`config.mk`:
```
export PLATFORM = ihp-sg13g2
export DESIGN_NAME = receiver_spi
export DESIGN_NICKNAME = d
export VERILOG_FILES = /design/src/rtl/spi_pkg.sv /design/src/rtl/spi_sync_edge.sv /design/src/rtl/receiver_spi.sv
export SDC_FILE = /design/constraint.sdc
export NUM_CORES = 1
export LEC_CHECK = 0
export BUFFER_PORTS_ARGS = -buffer_cell sg13g2_buf_2
export CAP_MARGIN = 30
export CORE_UTILIZATION = 50
export DETAILED_ROUTE_END_ITERATION = 16
export PLACE_DENSITY = 0.8
export SYNTH_ARGS = -nofsm -noshare
export SYNTH_HDL_FRONTEND = slang
export SYNTH_SLANG_ARGS = --single-unit
export TNS_END_PERCENT = 50
```
`constraint.sdc`:
```
create_clock -name clk -period 2.7 [get_ports clk]
set_input_delay 0 -clock clk [delete_from_list [all_inputs] [get_ports clk]]
set_output_delay 0 -clock clk [all_outputs]
set_load 0.02 [all_outputs]
```
`src/rtl/spi_pkg.sv`:
```
// -----------------------------------------------------------------------------
// spi_pkg
// Definitions shared by the SPI master (transmitter_SPI) and slave
// (receiver_spi):
//   - SPI_DEFAULT_WIDTH : default word length in bits
//   - MODE0..MODE3      : SPI mode encodings, packed as {CKP, CPH}
//   - spi_state_t       : frame FSM states (IDLE, ACTIVE)
// -----------------------------------------------------------------------------
`timescale 1ns/1ps

package spi_pkg;

  localparam int SPI_DEFAULT_WIDTH = 8;

  // {CKP, CPH}
  localparam logic [1:0] MODE0 = 2'b00;
  localparam logic [1:0] MODE1 = 2'b01;
  localparam logic [1:0] MODE2 = 2'b10;
  localparam logic [1:0] MODE3 = 2'b11;

  typedef enum logic {
    IDLE   = 1'b0,
    ACTIVE = 1'b1
  } spi_state_t;

endpackage : spi_pkg

```
`src/rtl/spi_sync_edge.sv`:
```
// -----------------------------------------------------------------------------
// spi_sync_edge
// Brings an asynchronous pin into the clk domain through STAGES flops and
// produces single-cycle registered rise/fall pulses from the synchronised
// level.
//
// Parameters:
//   STAGES    : number of synchroniser flops (>= 2)
//   RESET_VAL : level the synchroniser assumes while in reset (the pin's
//               idle level, so no spurious edge follows reset release)
// Ports:
//   clk    in  system clock
//   rst_n  in  asynchronous active-low reset
//   i_pin  in  asynchronous input pin
//   o_rise out one-cycle pulse after a synchronised 0->1 transition
//   o_fall out one-cycle pulse after a synchronised 1->0 transition
// -----------------------------------------------------------------------------
`timescale 1ns/1ps

module spi_sync_edge #(
  parameter int   STAGES    = 2,
  parameter logic RESET_VAL = 1'b0
) (
  input  logic clk,
  input  logic rst_n,
  input  logic i_pin,
  output logic o_rise,
  output logic o_fall
);

  logic [STAGES-1:0] r_sync;
  logic              r_prev;
  logic              r_rise;
  logic              r_fall;

  // NOTE: sequential state is always assigned with <= so every flop samples
  // the pre-edge value of its neighbours; with = the synchroniser chain
  // would collapse into a single flop.
  always_ff @(posedge clk or negedge rst_n) begin
    if (!rst_n) begin
      r_sync <= {STAGES{RESET_VAL}};
      r_prev <= RESET_VAL;
      r_rise <= 1'b0;
      r_fall <= 1'b0;
    end else begin
      r_sync <= {r_sync[STAGES-2:0], i_pin};
      r_prev <= r_sync[STAGES-1];
      r_rise <= r_sync[STAGES-1] & ~r_prev;
      r_fall <= ~r_sync[STAGES-1] & r_prev;
    end
  end

  assign o_rise = r_rise;
  assign o_fall = r_fall;

endmodule : spi_sync_edge

```
`src/rtl/receiver_spi.sv`:
```
// -----------------------------------------------------------------------------
// receiver_spi
// SPI slave receiver, oversampled by clk (no logic runs on SCK). Deserialises
// MOSI (MSB first) into WIDTH-bit words delivered on a valid/ack handshake and
// simultaneously returns a local word on MISO (MSB first). Several words may
// be sent back-to-back inside one CS frame.
//
// Parameters:
//   WIDTH       : bits per word (4..16)
//   SYNC_STAGES : synchroniser flops on SCK/CS/MOSI (>= 2)
// Ports:
//   clk      in   system clock (>= 8x SCK)
//   rst      in   asynchronous active-low reset
//   CKP/CPH  in   SPI clock polarity / phase, latched at CS fall
//   SCK/CS   in   serial clock / active-low chip select from master
//   MOSI     in   serial data from master
//   MISO     out  serial data to master
//   tx_data  in   word returned on MISO in the next word slot
//   rx_data  out  last complete received word
//   rx_valid out  rx_data holds an unacknowledged word
//   rx_ack   in   consumer accepts rx_data
//   busy     out  synchronised CS is low (frame in progress)
// Build option:
//   SPI_RX_OVERRUN_EN : adds output rx_overrun, set when a word completes
//                       while a previous one is still unacknowledged, cleared
//                       by rx_ack.
// -----------------------------------------------------------------------------
`timescale 1ns/1ps

module receiver_spi
  import spi_pkg::*;
#(
  parameter int WIDTH       = SPI_DEFAULT_WIDTH,
  parameter int SYNC_STAGES = 2
) (
  input  logic             clk,
  input  logic             rst,
  input  logic             CKP,
  input  logic             CPH,
  input  logic             SCK,
  input  logic             CS,
  input  logic             MOSI,
  output logic             MISO,
  input  logic [WIDTH-1:0] tx_data,
  output logic [WIDTH-1:0] rx_data,
  output logic             rx_valid,
  input  logic             rx_ack,
`ifdef SPI_RX_OVERRUN_EN
  output logic             rx_overrun,
`endif
  output logic             busy
);

  localparam int               CNT_W    = $clog2(WIDTH + 1);
  localparam logic [CNT_W-1:0] CNT_FULL = CNT_W'(WIDTH);

  // Pin conditioning
  logic                   w_sck_rise;
  logic                   w_sck_fall;
  logic                   w_cs_rise;
  logic                   w_cs_fall;
  logic [SYNC_STAGES-1:0] r_mosi_sync;
  logic                   w_mosi;

  spi_sync_edge #(.STAGES(SYNC_STAGES), .RESET_VAL(1'b0)) u_sck_sync (
    .clk    (clk),
    .rst_n  (rst),
    .i_pin  (SCK),
    .o_rise (w_sck_rise),
    .o_fall (w_sck_fall)
  );

  // CS idles high, so its synchroniser resets high.
  spi_sync_edge #(.STAGES(SYNC_STAGES), .RESET_VAL(1'b1)) u_cs_sync (
    .clk    (clk),
    .rst_n  (rst),
    .i_pin  (CS),
    .o_rise (w_cs_rise),
    .o_fall (w_cs_fall)
  );

  // MOSI only needs a level: it is stable for half an SCK period around the
  // sample edge, so the one-cycle skew against the SCK pulses is harmless.
  always_ff @(posedge clk or negedge rst) begin
    if (!rst) r_mosi_sync <= '0;
    else      r_mosi_sync <= {r_mosi_sync[SYNC_STAGES-2:0], MOSI};
  end
  assign w_mosi = r_mosi_sync[SYNC_STAGES-1];

  // Frame state
  spi_state_t        r_state;
  spi_state_t        w_next_state;
  logic              r_ckp;
  logic              r_cph;
  logic [CNT_W-1:0]  r_cnt;
  logic [WIDTH-1:0]  r_rx_shift;
  logic [WIDTH-1:0]  r_tx_shift;
  logic              r_hold;
  logic              r_miso;
  logic [WIDTH-1:0]  r_rx_data;
  logic              r_rx_valid;

  logic w_lead;
  logic w_trail;
  logic w_sample;
  logic w_shift;
  logic w_done;

  // Edge roles derived from the mode latched for this frame.
  always_comb begin
    w_lead   = r_ckp ? w_sck_fall : w_sck_rise;
    w_trail  = r_ckp ? w_sck_rise : w_sck_fall;
    w_sample = r_cph ? w_trail : w_lead;
    w_shift  = r_cph ? w_lead  : w_trail;
    w_done   = (r_state == ACTIVE) && (r_cnt == CNT_FULL);
  end

  always_ff @(posedge clk or negedge rst) begin
    if (!rst) r_state <= IDLE;
    else      r_state <= w_next_state;
  end

  // NOTE: the next state is defaulted before the case so that every path
  // assigns it; a missing assignment here would infer a latch.
  always_comb begin
    w_next_state = r_state;
    case (r_state)
      IDLE:    if (w_cs_fall) w_next_state = ACTIVE;
      ACTIVE:  if (w_cs_rise) w_next_state = IDLE;
      default: w_next_state = IDLE;
    endcase
  end

  // Shift registers, bit counter and MISO.
  // r_hold marks that the next shift edge must present the freshly loaded MSB
  // instead of shifting: the first leading edge with CPH=1, and the trailing
  // edge that follows a word's last sample with CPH=0.
  always_ff @(posedge clk or negedge rst) begin
    if (!rst) begin
      r_ckp      <= 1'b0;
      r_cph      <= 1'b0;
      r_cnt      <= '0;
      r_rx_shift <= '0;
      r_tx_shift <= '0;
      r_hold     <= 1'b0;
      r_miso     <= 1'b0;
    end else begin
      case (r_state)
        IDLE: begin
          r_miso <= 1'b0;
          r_cnt  <= '0;
          if (w_cs_fall) begin
            r_ckp      <= CKP;
            r_cph      <= CPH;
            r_tx_shift <= tx_data;
            r_hold     <= CPH;
            r_miso     <= CPH ? 1'b0 : tx_data[WIDTH-1];
          end
        end
        ACTIVE: begin
          if (w_cs_rise) begin
            // A partial word is dropped; a completed one is handled below.
            r_cnt  <= '0;
            r_miso <= 1'b0;
          end else if (w_done) begin
            r_cnt      <= '0;
            r_tx_shift <= tx_data;
            r_hold     <= 1'b1;
          end else begin
            if (w_sample) begin
              r_rx_shift <= {r_rx_shift[WIDTH-2:0], w_mosi};
              r_cnt      <= r_cnt + CNT_W'(1);
            end
            if (w_shift) begin
              if (r_hold) begin
                r_miso <= r_tx_shift[WIDTH-1];
                r_hold <= 1'b0;
              end else begin
                r_tx_shift <= {r_tx_shift[WIDTH-2:0], 1'b0};
                r_miso     <= r_tx_shift[WIDTH-2];
              end
            end
          end
        end
        default: r_cnt <= '0;
      endcase
    end
  end

  // Receive handshake: a completing word beats a simultaneous ack.
  always_ff @(posedge clk or negedge rst) begin
    if (!rst) begin
      r_rx_data  <= '0;
      r_rx_valid <= 1'b0;
    end else if (w_done) begin
      r_rx_data  <= r_rx_shift;
      r_rx_valid <= 1'b1;
    end else if (rx_ack) begin
      r_rx_valid <= 1'b0;
    end
  end

`ifdef SPI_RX_OVERRUN_EN
  logic r_overrun;

  always_ff @(posedge clk or negedge rst) begin
    if (!rst)                                   r_overrun <= 1'b0;
    else if (w_done && r_rx_valid && !rx_ack)   r_overrun <= 1'b1;
    else if (rx_ack)                            r_overrun <= 1'b0;
  end

  assign rx_overrun = r_overrun;
`endif

  assign MISO     = r_miso;
  assign rx_data  = r_rx_data;
  assign rx_valid = r_rx_valid;
  assign busy     = (r_state == ACTIVE);

endmodule : receiver_spi
```
# --- Word-level counts from Yosys, hierarchy flattened ---
# Cells that the tools add are included.
classes:
  n_addsub: 1
  n_eq_ne: 8
  n_mux: 31
  bitwise_logic: 11
  reduce_logical: 7
op_table:
  columns: ["op", "n"]
  rows:
  - ["8-bit 2-to-1 mux", 5]
  - ["1-bit 2-to-1 mux", 18]
  - ["8-bit one-hot mux with 2 select lines", 1]
  - ["4-bit 2-to-1 mux", 3]
  - ["4-bit one-hot mux with 2 select lines", 1]
  - ["4-bit AND reduction", 2]
  - ["1-bit inverter", 7]
  - ["3-bit by 1-bit inequality test with 1-bit output, second input constant", 2]
  - ["3-bit by 2-bit inequality test with 1-bit output, second input constant", 2]
  - ["1-bit one-hot mux with 2 select lines", 3]
  - ["4-bit by 1-bit adder with 4-bit output, second input constant", 1]
  - ["1-bit AND", 4]
  - ["4-bit equality test, second input constant", 1]
  - ["4-bit by 1-bit inequality test with 1-bit output, second input constant", 1]
  - ["2-bit AND reduction", 2]
  - ["3-bit AND reduction", 1]
  - ["2-bit by 1-bit inequality test with 1-bit output, second input constant", 1]
  - ["2-bit inequality test, second input constant", 1]
  - ["2-bit nonzero test", 1]
  - ["1-bit logical AND", 1]
word_totals:
  regBits: 46
  output_inout_bits: 11
  wordCells: 77

# --- Logic depth before layout (Yosys ltp) ---
# Gate-level depths: netlist (run 1).
logic_depth:
  depth_word: 6
  ltp_mapped: 6
  mapped_depth_nobuf: 5

# --- Hierarchy ---
# Synthesis (run 1) repeated with hierarchy kept, for this count alone.
unflattened:
  hier_cells: 166
  area_unflattened_um2: 3570.7
modules_own_cells:
  columns: ["mod", "instances", "cells_each", "area_each_um2", "seq_area_each_um2"]
  rows:
  - ["receiver_spi", 1, 151, 3039.1, 1763.6]
  - ["spi_sync_edge (u_cs_sync)", 1, 8, 268.5, 244.9]
  - ["spi_sync_edge (u_sck_sync)", 1, 7, 263.1, 244.9]

# --- Worst setup path after synthesis (run 1) ---
# Ideal clock, no wire load.
synth_timing:
  path_kind: "register to register"
  from: "reg r_state (netlist: busy)"
  to: "reg r_tx_shift[6]"
  setup_ps: 126
  arrival_time_ps: 934
  required_time_ps: 2574
  slack_ps: 1640
  path_stages_with_launch: 6
  synth_period_minus_slack_ps: 1060
  cell_sequence: "dfrbpq_1 > nor2b_2 > nor2_2 > buf_1 > nor4_1 > nor4_1"
synth_via:
  elab_chain_cells: 4
synth_lines:
  columns: ["element", "line", "rtl"]
  rows:
  - ["start: declaration", "receiver_spi.sv:91", "spi_state_t r_state;"]
  - ["start signal: assignment", "receiver_spi.sv:120", "else r_state <= w_next_state;"]
  - ["1-bit logical AND", "receiver_spi.sv:115", "w_done = (r_state == ACTIVE) && (r_cnt == CNT_FULL);"]
  - ["8-bit 2-to-1 mux", "receiver_spi.sv:165", "end else if (w_done) begin"]
  - ["8-bit 2-to-1 mux", "receiver_spi.sv:161", "if (w_cs_rise) begin"]
  - ["8-bit one-hot mux with 2 select lines", "receiver_spi.sv:148", "case (r_state)"]
  - ["end signal: assignment", "receiver_spi.sv:155", "r_tx_shift <= tx_data;"]
  - ["end signal: assignment", "receiver_spi.sv:167", "r_tx_shift <= tx_data;"]
  - ["end signal: assignment", "receiver_spi.sv:179", "r_tx_shift <= {r_tx_shift[WIDTH-2:0], 1'b0};"]
  - ["end: declaration", "receiver_spi.sv:97", "logic [WIDTH-1:0] r_tx_shift;"]
# Several ways; a longest one is shown, not always the timed one. The select of a mux whose other input is x is not followed.
# A chain may end at the register's enable or synchronous reset.

# --- Worst setup path in the final report (run 1) ---
layout_timing:
  from: "reg r_ckp"
  to: "reg r_rx_shift[6]"
layout_via:
  elab_chain_cells: 3
layout_lines:
  columns: ["element", "line", "rtl"]
  rows:
  - ["start: declaration", "receiver_spi.sv:93", "logic r_ckp;"]
  - ["start signal: assignment", "receiver_spi.sv:140", "r_ckp <= 1'b0;"]
  - ["start signal: assignment", "receiver_spi.sv:153", "r_ckp <= CKP;"]
  - ["1-bit 2-to-1 mux (on tied branches)", "receiver_spi.sv:111, receiver_spi.sv:112", null]
  - ["1-bit 2-to-1 mux *", "receiver_spi.sv:113", "w_sample = r_cph ? w_trail : w_lead;"]
  - ["4-bit AND reduction (no source line) *", null, null]
  - ["end signal: assignment", "receiver_spi.sv:171", "r_rx_shift <= {r_rx_shift[WIDTH-2:0], w_mosi};"]
  - ["end: declaration", "receiver_spi.sv:96", "logic [WIDTH-1:0] r_rx_shift;"]
# Mark *: on every way between the ends. The rest lies on a longest branch, timed or not.

==> impl_metrics.yaml, run 1 <==
status:
  outcome: "finished, final reports clean"
clock_network:
  clkLatencyLatePin_ns: 0.23
  cts_root_buf: "buf_4"
  htreeDepth: 3
  cts_tree: "built"
  clkSinkCount: 46
  numCtsBuffers: 9
  cts_setup_buffers: 0
  clock_path_buffers: 2
  cts_resized: 0
  cts.reportedPaths.clkPinSlew_ns: 0.04
  cts.hold.buffers_added: 8
timing:
  rsz0062_at_grt: "false"
  period_share_pct: 50.01
  finalSetupTns_ns: 0
  maxSlewViolCount: 0
  tightestPinTransition_ns: 0.4631
  slew_headroom_pct: 81.53
  finalHoldViolations: 0
  finalSetupViolCount: 0
  max_freq_mhz: 740.6
  skew_ns: 0.007651
  drv_fanout: 0
  period_minus_slack_ns: 1.350
setup_path:
  crit_path_max_incr_delay_ns: 0.40
  worst-setup-path-type: "reg2reg"
  path_max_fanout: 8
  slowest_stage: "nand3_1"
  required_ns: 2.81
  cp-end-kind: "flop"
  startpoint_type: "flop"
  reg2reg_depth: 4
  crit_path_cell_trace: "xnor2_1 -> mux2_2 -> nand3_1 -> mux2_1"
  crit_arrival_ns: 1.46
worst_hold_path:
  hold_class: "in2reg"
  hold_depth: 3
floorplanning:
  die_h_um: 119.6
  tapCellCount: 0
  row_count: 22
  core_area_mm2: 0.006985
  start_util_pct: 51.25
  pin_count: 27
  dieArea_mm2: 0.01431
  die_x_um: 119.6
power:
  p_comb_share_pct: 14.8
  intPower_mw: 1.364
  clkPwrFrac_pct: 15.5
  power.density_mw_per_mm2: 403.8
  p_seq_share_pct: 69.7
  ir_drop_uv: 4625
  p_sw_mw: 0.3187
  switching_share_pct: 18.94
  leakage_nw: 204.0
place:
  routabilityCongestion: 0.4734
  port_buffers: 26
  placed_area_mm2: 0.003863
  hpwlAfterDp_mm: 3.829
synth:
  synth-compound-area-share_pct: 4.055
  synth.yosys.warnings: 1
  syn_area_mm2: 0.003580
  syn-num-nets: 183
  yosysSeqAreaShare_pct: 62.95
  synth.ff_latch_count: 46
  synthMuxAreaShare_pct: 11.71
  synthSimpleGateAreaFrac_pct: 18.65
  synth_xor_area_share_pct: 0.4055
  syn_avg_cell_area_um2: 21.44
  syn_inst: 167
  ys_types: 23
  synth_comb_area_leader: "simple AND/OR/NAND/NOR gates"
layout:
  regArea_mm2: 0.002253
  layout-drive-gt1-share_pct: 17.57
  diodes: 0
  nFillCells: 346
  multi_input_area_mm2: 0.001246
  area_growth_pct: 16.42
  fin_nets: 238
  final_util_pct: 59.66
  final_cell_area_mm2: 0.004168
route:
  vias: 1321
  ant_nets: 0
  drc: 0
  drt-initial-drc-count: 64
  wire_per_inst_um: 23.89
  viasPerCell: 5.950
  drt_first_pass_iters: 4
  routed_wl_mm: 5.304
grt:
  globalRoutemetal4Util_pct: 0
  antenna_found_initial: 0
  metal3_usage_pct: 9.020
  grtUsagemetal2_pct: 13.86
  grt_pass1_vias: 1386
  overflow: 0
  top_usage_layer: "Metal2"
  grt_usage_pct: 5.575
  grt_max_degree: 9
  grt_pass1_wl_mm: 8.625
flow_run:
  drv_cap: 0
## Yosys cell counts, drive strengths merged
| library cell | number | share of area [%] |
|---|---|---|
| and2 | 3 | 0.76 |
| inv | 6 | 0.91 |
| a21o | 2 | 0.71 |
| nand2 | 3 | 0.61 |
| dfrbpq | 46 | 63 |
| xnor2 | 1 | 0.41 |
| a221oi | 2 | 0.81 |
| nor2b | 11 | 3.0 |
| nand2b | 4 | 1.0 |
| nor3 | 15 | 3.8 |
| a21oi | 5 | 1.3 |
| nand3 | 5 | 1.3 |
| buf | 5 | 1.3 |
| o21ai | 5 | 1.3 |
| nor4 | 15 | 4.6 |
| and3 | 2 | 0.71 |
| mux2 | 23 | 12 |
| nor2 | 14 | 2.9 |
## state kept, by name, summed over array words and instances, names as in the netlist
register           flops
r_cph                  1
rx_valid               1
u_sck_sync.r_sync      2
r_cnt                  4
MISO                   1
u_sck_sync.o_fall      1
r_mosi_sync            2
r_rx_shift             8
rx_data                8
u_cs_sync.o_fall       1
r_hold                 1
r_ckp                  1
r_tx_shift             8
busy                   1
u_sck_sync.r_prev      1
u_sck_sync.o_rise      1
u_cs_sync.r_sync       2
u_cs_sync.o_rise       1
u_cs_sync.r_prev       1
## power groups by stage
stage	clock (mW)	combinational [mW]	sequential [mW]
floorplan	0	0.184	1.17
global placement	0	0.235	1.18
detailed placement	0	0.243	1.18
CTS	0.268	0.250	1.17
global route	0.295	0.280	1.19
finish	0.260	0.250	1.17
## cells by family after synthesis
kind of cell,Yosys count
xor+xnor,1
buf+inv,11
simple gates,72
mux,23
flops,46
compound gates,14
## layer usage
layer	wire, um	vias to the layer above
Metal2	3010	570
Metal5	0	-
Metal3	2279	5
Metal1	-	746
Metal4	14	0
## cell type report
cell class | instances | share of cell area, %
clock inverters | 2 | 0.2612
clock buffers | 9 | 3.135
repair buffers | 49 | 11.84
multi-input cells | 110 | 29.91
flip-flops and latches | 46 | 54.07
inverters | 6 | 0.7836
## worst max-delay path: cells and delay by family, from the launching register on
| family | cells | cell delay (ns) |
|---|---|---|
| muxes | 2 | 0.43 |
| DFF | 1 | 0.20 |
| xor gates and xnor gates | 1 | 0.21 |
| and+or+nand+nor | 1 | 0.40 |
## final timing paths
check | to | start | slack, ns
max | r_rx_shift[6] | r_ckp | 1.35
min | r_tx_shift[4] | tx_data[4] | 0.03
max reg2reg | r_rx_shift[6] | r_ckp | 1.35
min reg2reg | u_sck_sync.r_sync[1] | u_sck_sync.r_sync[0] | 0.20
max in group asynchronous | r_cph | rst | 1.83
min in group asynchronous | r_mosi_sync[0] | rst | 0.33
## through the flow
stage	hold WS (ns)	power, mW	cells	worst slack [ns]
final	0.02716	1.683	222	1.350
after global routing	0.008558	1.763	222	1.214
after CTS	0.002778	1.691	220	1.333
after detailed placement	0.09282	1.425	201	1.349
after global placement	0.09131	1.413	201	1.411
after floorplan	0.03223	1.350	167	1.640
## cell usage in the layout (no fill, tap or decap), types with 4 or more instances in the layout
cell type | Yosys | layout
nor2_1 | 13 | 13
buf_4 | 1 | 9
inv_1 | 6 | 8
o21ai_1 | 5 | 5
a21oi_1 | 5 | 5
nor3_1 | 15 | 15
dfrbpq_1 | 46 | 46
buf_1 | 2 | 13
buf_2 | 2 | 26
nor4_1 | 15 | 15
nor2b_1 | 9 | 9
mux2_1 | 22 | 22
nand3_1 | 5 | 5
nand2b_1 | 4 | 4
dlygate4sd3_1 | 0 | 10
No activity file was read; power rests on OpenSTA's default activity.
==> run 2: changes to the inputs <==
==> constraint.sdc (replaced) <==
create_clock -name clk -period 1.4 [get_ports clk]
set_input_delay 0 -clock clk [delete_from_list [all_inputs] [get_ports clk]]
set_output_delay 0 -clock clk [all_outputs]
set_load 0.02 [all_outputs]
==> run 2 against run 1 <==
Sequential power increased by 93%. Combinational power increased by 96%. Wire length about the same. Clock power increased by 94%. Utilization increased by 0.29 points. Power increased by 93%. Sequential cell count unchanged. Global-route usage increased by 0.058 points. First-iteration DRC count decreased by 7.8%. Final cell count increased by 1.4%. Non-clock buffer count increased by 3.
==> impl_metrics.yaml, run 2 (same netlist as run 1, synthesis figures left out) <==
flow_run:
  drv_cap: 0
setup_path:
  cp-end-kind: "flop"
  r2r-start: "busy"
  crit_arrival_ns: 1.32
  crit_start: "busy"
  path_max_fanout: 8
  required_ns: 1.49
  reg2reg_slack_ns: 0.17
  startpoint_type: "flop"
  worst-setup-path-type: "reg2reg"
floorplanning:
  die_x_um: 119.6
  dieArea_mm2: 0.01431
  tapCellCount: 0
  die_h_um: 119.6
  row_count: 22
  start_util_pct: 51.25
  pin_count: 27
  core_area_mm2: 0.006985
clock_network:
  cts_tree: "built"
  cts_root_buf: "buf_4"
  cts.reportedPaths.clkPinSlew_ns: 0.05
  numCtsBuffers: 9
  clkLatencyLatePin_ns: 0.22
  htreeDepth: 3
  clock_path_buffers: 2
  cts_resized: 0
  clkSinkCount: 46
grt:
  overflow: 0
  grt_usage_pct: 5.633
  grt_pass1_wl_mm: 8.863
  grt_max_degree: 9
  antenna_found_initial: 0
  grt_pass1_vias: 1454
layout:
  layout-drive-gt1-share_pct: 17.78
  layout_commonest_cell: "dfrbpq_1"
  final_cell_mix: "46 x dfrbpq_1, 26 x buf_2, 22 x mux2_1"
  diodes: 0
  regArea_mm2: 0.002253
  nFillCells: 346
  multi_input_area_mm2: 0.001246
  area_growth_pct: 16.98
  fin_nets: 241
power:
  p_total_mw: 3.255
  power.density_mw_per_mm2: 777.2
  leakage_nw: 202.3
  ir_drop_uv: 7063
route:
  drt-initial-drc-count: 59
  routed_wl_mm: 5.308
  metal2_length_mm: 2.748
  drc: 0
  maxUsedRoutingLayer: "Metal4"
  metal4_length_um: 212
  wire_per_inst_um: 23.59
  wl_metal3_mm: 2.347
  ant_nets: 0
  drt_first_pass_iters: 4
  viasPerCell: 6.293
  vias: 1416
timing:
  period_share_pct: 88.21
  finalHoldViolations: 0
  skew_ns: 0.004671
  finalSetupTns_ns: 0
  finalSetupViolCount: 0
  drv_fanout: 0
  maxSlewViolCount: 0
  max_freq_mhz: 809.7
  period_minus_slack_ns: 1.235
  rsz0062_at_grt: "false"
  tightestPinTransition_ns: 0.2243
  slew_headroom_pct: 91.05
worst_hold_path:
  hold_class: "in2reg"
  hp-start: "tx_data[4]"
place:
  routabilityCongestion: 0.4771
  hpwlAfterDp_mm: 3.866
  port_buffers: 26
status:
  outcome: "finished, final reports clean"
run 2: cell count changes in the layout (fill, tap and decap cells not counted):
cell,previous run,this run
buf_4,9,10
buf_1,13,16
dlygate4sd3_1,10,9
run 2: final cells by class:
cell class	count	share of cell area, %
Clock buffer	9	3.120
Inverter	6	0.7799
Sequential cell	46	53.81
Clock inverter	2	0.2600
Timing Repair Buffer	52	12.26
Multi-Input combinational cell	110	29.77
run 2: routing by layer:
layer / up-vias / global-route usage, %
Metal1: 747 / -
Metal2: 630 / 14.16
Metal3: 39 / 8.817
Metal4: 0 / 0.2349
Metal5: - / 0
run 2: per-stage QoR:
stage | setup WS (ns) | instances | instance area (um2) | util, % | hold slack, ns
2_1_floorplan | 0.3399 | 167 | 3580 | - | 0.03223
3_3_place_gp | 0.1984 | 204 | 3885 | 55.61 | 0.09088
3_5_place_dp | 0.1266 | 204 | 3885 | 55.61 | 0.09170
4_1_cts | 0.1151 | 224 | 4173 | 59.74 | 0.008212
5_1_grt | 0.03506 | 225 | 4188 | 59.95 | 0.005155
6_report | 0.1650 | 225 | 4188 | 59.95 | 0.02050
run 2: critical path: stages (launching register included):
cell,delay (ns)
dfrbpq_1,0.25
nor2b_2,0.24
nor2_2,0.14
inv_1,0.15
buf_1,0.15
nor2_1,0.05
nor4_1,0.12
run 2: what timing repair did:
item | 4_1_cts | 5_1_grt
endpoints found under the setup margin | 0 | 1
setup buffers | 0 | 1
hold endpoints to repair | 11 | 0
hold buffers | 9 | 0
run 2: where the power goes:
part	switching [mW]	internal [mW]
sequential	0.132	2.13
clock	0.264	0.240
combinational	0.220	0.270
run 2: path summary, 6_finish.rpt:
path	cells after the start	endpoint
max in group asynchronous	4	r_ckp
worst max-delay path	6	r_tx_shift[4]
worst max register to register	6	r_tx_shift[4]
min in group asynchronous	2	u_cs_sync.r_sync[1]
worst min-delay path	3	r_tx_shift[4]
worst min register to register	0	u_sck_sync.r_sync[1]
==> run 3: changes to the inputs <==
--- a/config.mk
+++ b/config.mk
@@ -9,7 +9,7 @@
 export CAP_MARGIN = 30
 export CORE_UTILIZATION = 50
 export DETAILED_ROUTE_END_ITERATION = 16
-export PLACE_DENSITY = 0.8
+export PLACE_DENSITY = 0.82
 export SYNTH_ARGS = -nofsm -noshare
 export SYNTH_HDL_FRONTEND = slang
 export SYNTH_SLANG_ARGS = --single-unit
==> run 3 against run 2 <==
Sequential cell count unchanged. Worst setup slack lost 0.047 ns. Largest cell class unchanged. First-iteration DRC count shrank 17%.
==> impl_metrics.yaml, run 3 (same netlist as run 1, synthesis figures left out) <==
setup_path:
  worst-setup-path-type: "reg2reg"
  slowest_stage: "dfrbpq_1"
  startpoint_type: "flop"
  cp-end-kind: "flop"
  crit_arrival_ns: 1.35
  cp_top_family: "simple AND/OR/NAND/NOR gates"
  crit_path_max_incr_delay_ns: 0.25
  path_max_fanout: 8
  crit_path_cell_trace: "nor2b_2 -> nor2_2 -> inv_1 -> buf_1 -> nor2_1 -> nor4_1"
  required_ns: 1.47
  cp_num_buf_inv: 2
clock_network:
  clkSinkCount: 46
  cts.reportedPaths.clkPinSlew_ns: 0.04
  cts_resized: 0
  numCtsBuffers: 9
  cts_root_buf: "buf_4"
  clkLatencyLatePin_ns: 0.23
  htreeDepth: 3
  clock_path_buffers: 2
  cts_tree: "built"
status:
  outcome: "finished, final reports clean"
route:
  wire_per_inst_um: 23.63
  drt-initial-drc-count: 49
  metal2_length_mm: 2.715
  vias: 1409
  wl_metal3_mm: 2.439
  routed_wl_mm: 5.294
  viasPerCell: 6.290
  ant_nets: 0
  drc: 0
  metal4_length_um: 140
  drt_first_pass_iters: 4
layout:
  layout-drive-gt1-share_pct: 17.86
  area_growth_pct: 16.88
  final_cell_area_mm2: 0.004184
  final_cells: 224
  layout_commonest_cell: "dfrbpq_1"
  final_util_pct: 59.90
  final_cell_mix: "46 x dfrbpq_1, 27 x buf_2, 22 x mux2_1"
  diodes: 0
  fin_nets: 240
grt:
  grt_max_degree: 9
  grt_usage_pct: 5.488
  grt_pass1_vias: 1425
  grt_pass1_wl_mm: 8.532
  overflow: 0
  antenna_found_initial: 0
floorplanning:
  die_x_um: 119.6
  dieArea_mm2: 0.01431
  die_h_um: 119.6
  tapCellCount: 0
  row_count: 22
  core_area_mm2: 0.006985
  pin_count: 27
  start_util_pct: 51.25
worst_hold_path:
  hold_class: "in2reg"
place:
  dp_cells: 203
  port_buffers: 26
  dp_slack_ns: 0.1700
  routabilityCongestion: 0.4760
  placed_area_mm2: 0.003879
  hpwlAfterDp_mm: 3.803
power:
  p_seq_share_pct: 69.2
  switching_share_pct: 19.26
  ir_drop_uv: 6336
  clkPwrFrac_pct: 15.7
  p_total_mw: 3.265
  p_sw_mw: 0.6289
  leakage_nw: 203.1
  intPower_mw: 2.636
  power.density_mw_per_mm2: 780.3
  p_comb_share_pct: 15.1
timing:
  drv_fanout: 0
  finalHoldViolations: 0
  finalSetupTns_ns: 0
  rsz0062_at_grt: "false"
  setup_ws_ns: 0.1181
  tightestPinTransition_ns: 0.4240
  slew_headroom_pct: 83.09
  period_share_pct: 91.57
  whs_ns: 0.02320
  max_freq_mhz: 780.1
  period_minus_slack_ns: 1.282
  skew_ns: 0.007884
  finalSetupViolCount: 0
  maxSlewViolCount: 0
flow_run:
  drv_cap: 0
[run 3: tightest hold or removal path, delay by kind of cell]
kind	cells	cell delay (ns)
AND/OR/NAND/NOR	2	0.16
buffers and inverters	1	0.06
[run 3: power groups by stage]
stage	clock network [mW]	logic, mW	registers (mW)
CTS	0.533	0.486	2.26
detailed placement	0	0.470	2.28
global route	0.586	0.539	2.29
finish	0.514	0.493	2.26
global placement	0	0.458	2.28
floorplan	0	0.356	2.25
[run 3: worst paths after layout]
kind	slack, ns	start	to	cells after the start
worst max-delay path	0.12	busy	r_tx_shift[5]	6
worst max register to register	0.12	busy	r_tx_shift[5]	6
max in group asynchronous	0.59	rst	rx_data[0]	4
min in group asynchronous	0.34	rst	rx_data[6]	2
worst min-delay path	0.02	tx_data[2]	r_tx_shift[2]	3
worst min register to register	0.20	u_cs_sync.r_sync[0]	u_cs_sync.r_sync[1]	0
[run 3: area by class of cell]
class	count	area, um2
clock inverter	2	10.89
clock buffer	9	130.6
timing repair buffer	51	509.8
fill	338	2801
multi-input combinational	110	1246
sequential	46	2253
inverter	6	32.66
[run 3: metal layers]
metal | track usage, % | vias up | share of wire [%]
Metal5 | 0 | - | 0
Metal4 | 0.2013 | 0 | 2.6
Metal3 | 8.893 | 26 | 46
Metal2 | 13.42 | 636 | 51
Metal1 | - | 747 | -
[run 3: what timing repair did]
item | 4_1_cts | 5_1_grt
hold buffers | 8 | 2
setup endpoints to repair | 0 | 0
setup buffers | 0 | 0
hold endpoints to repair | 10 | 2
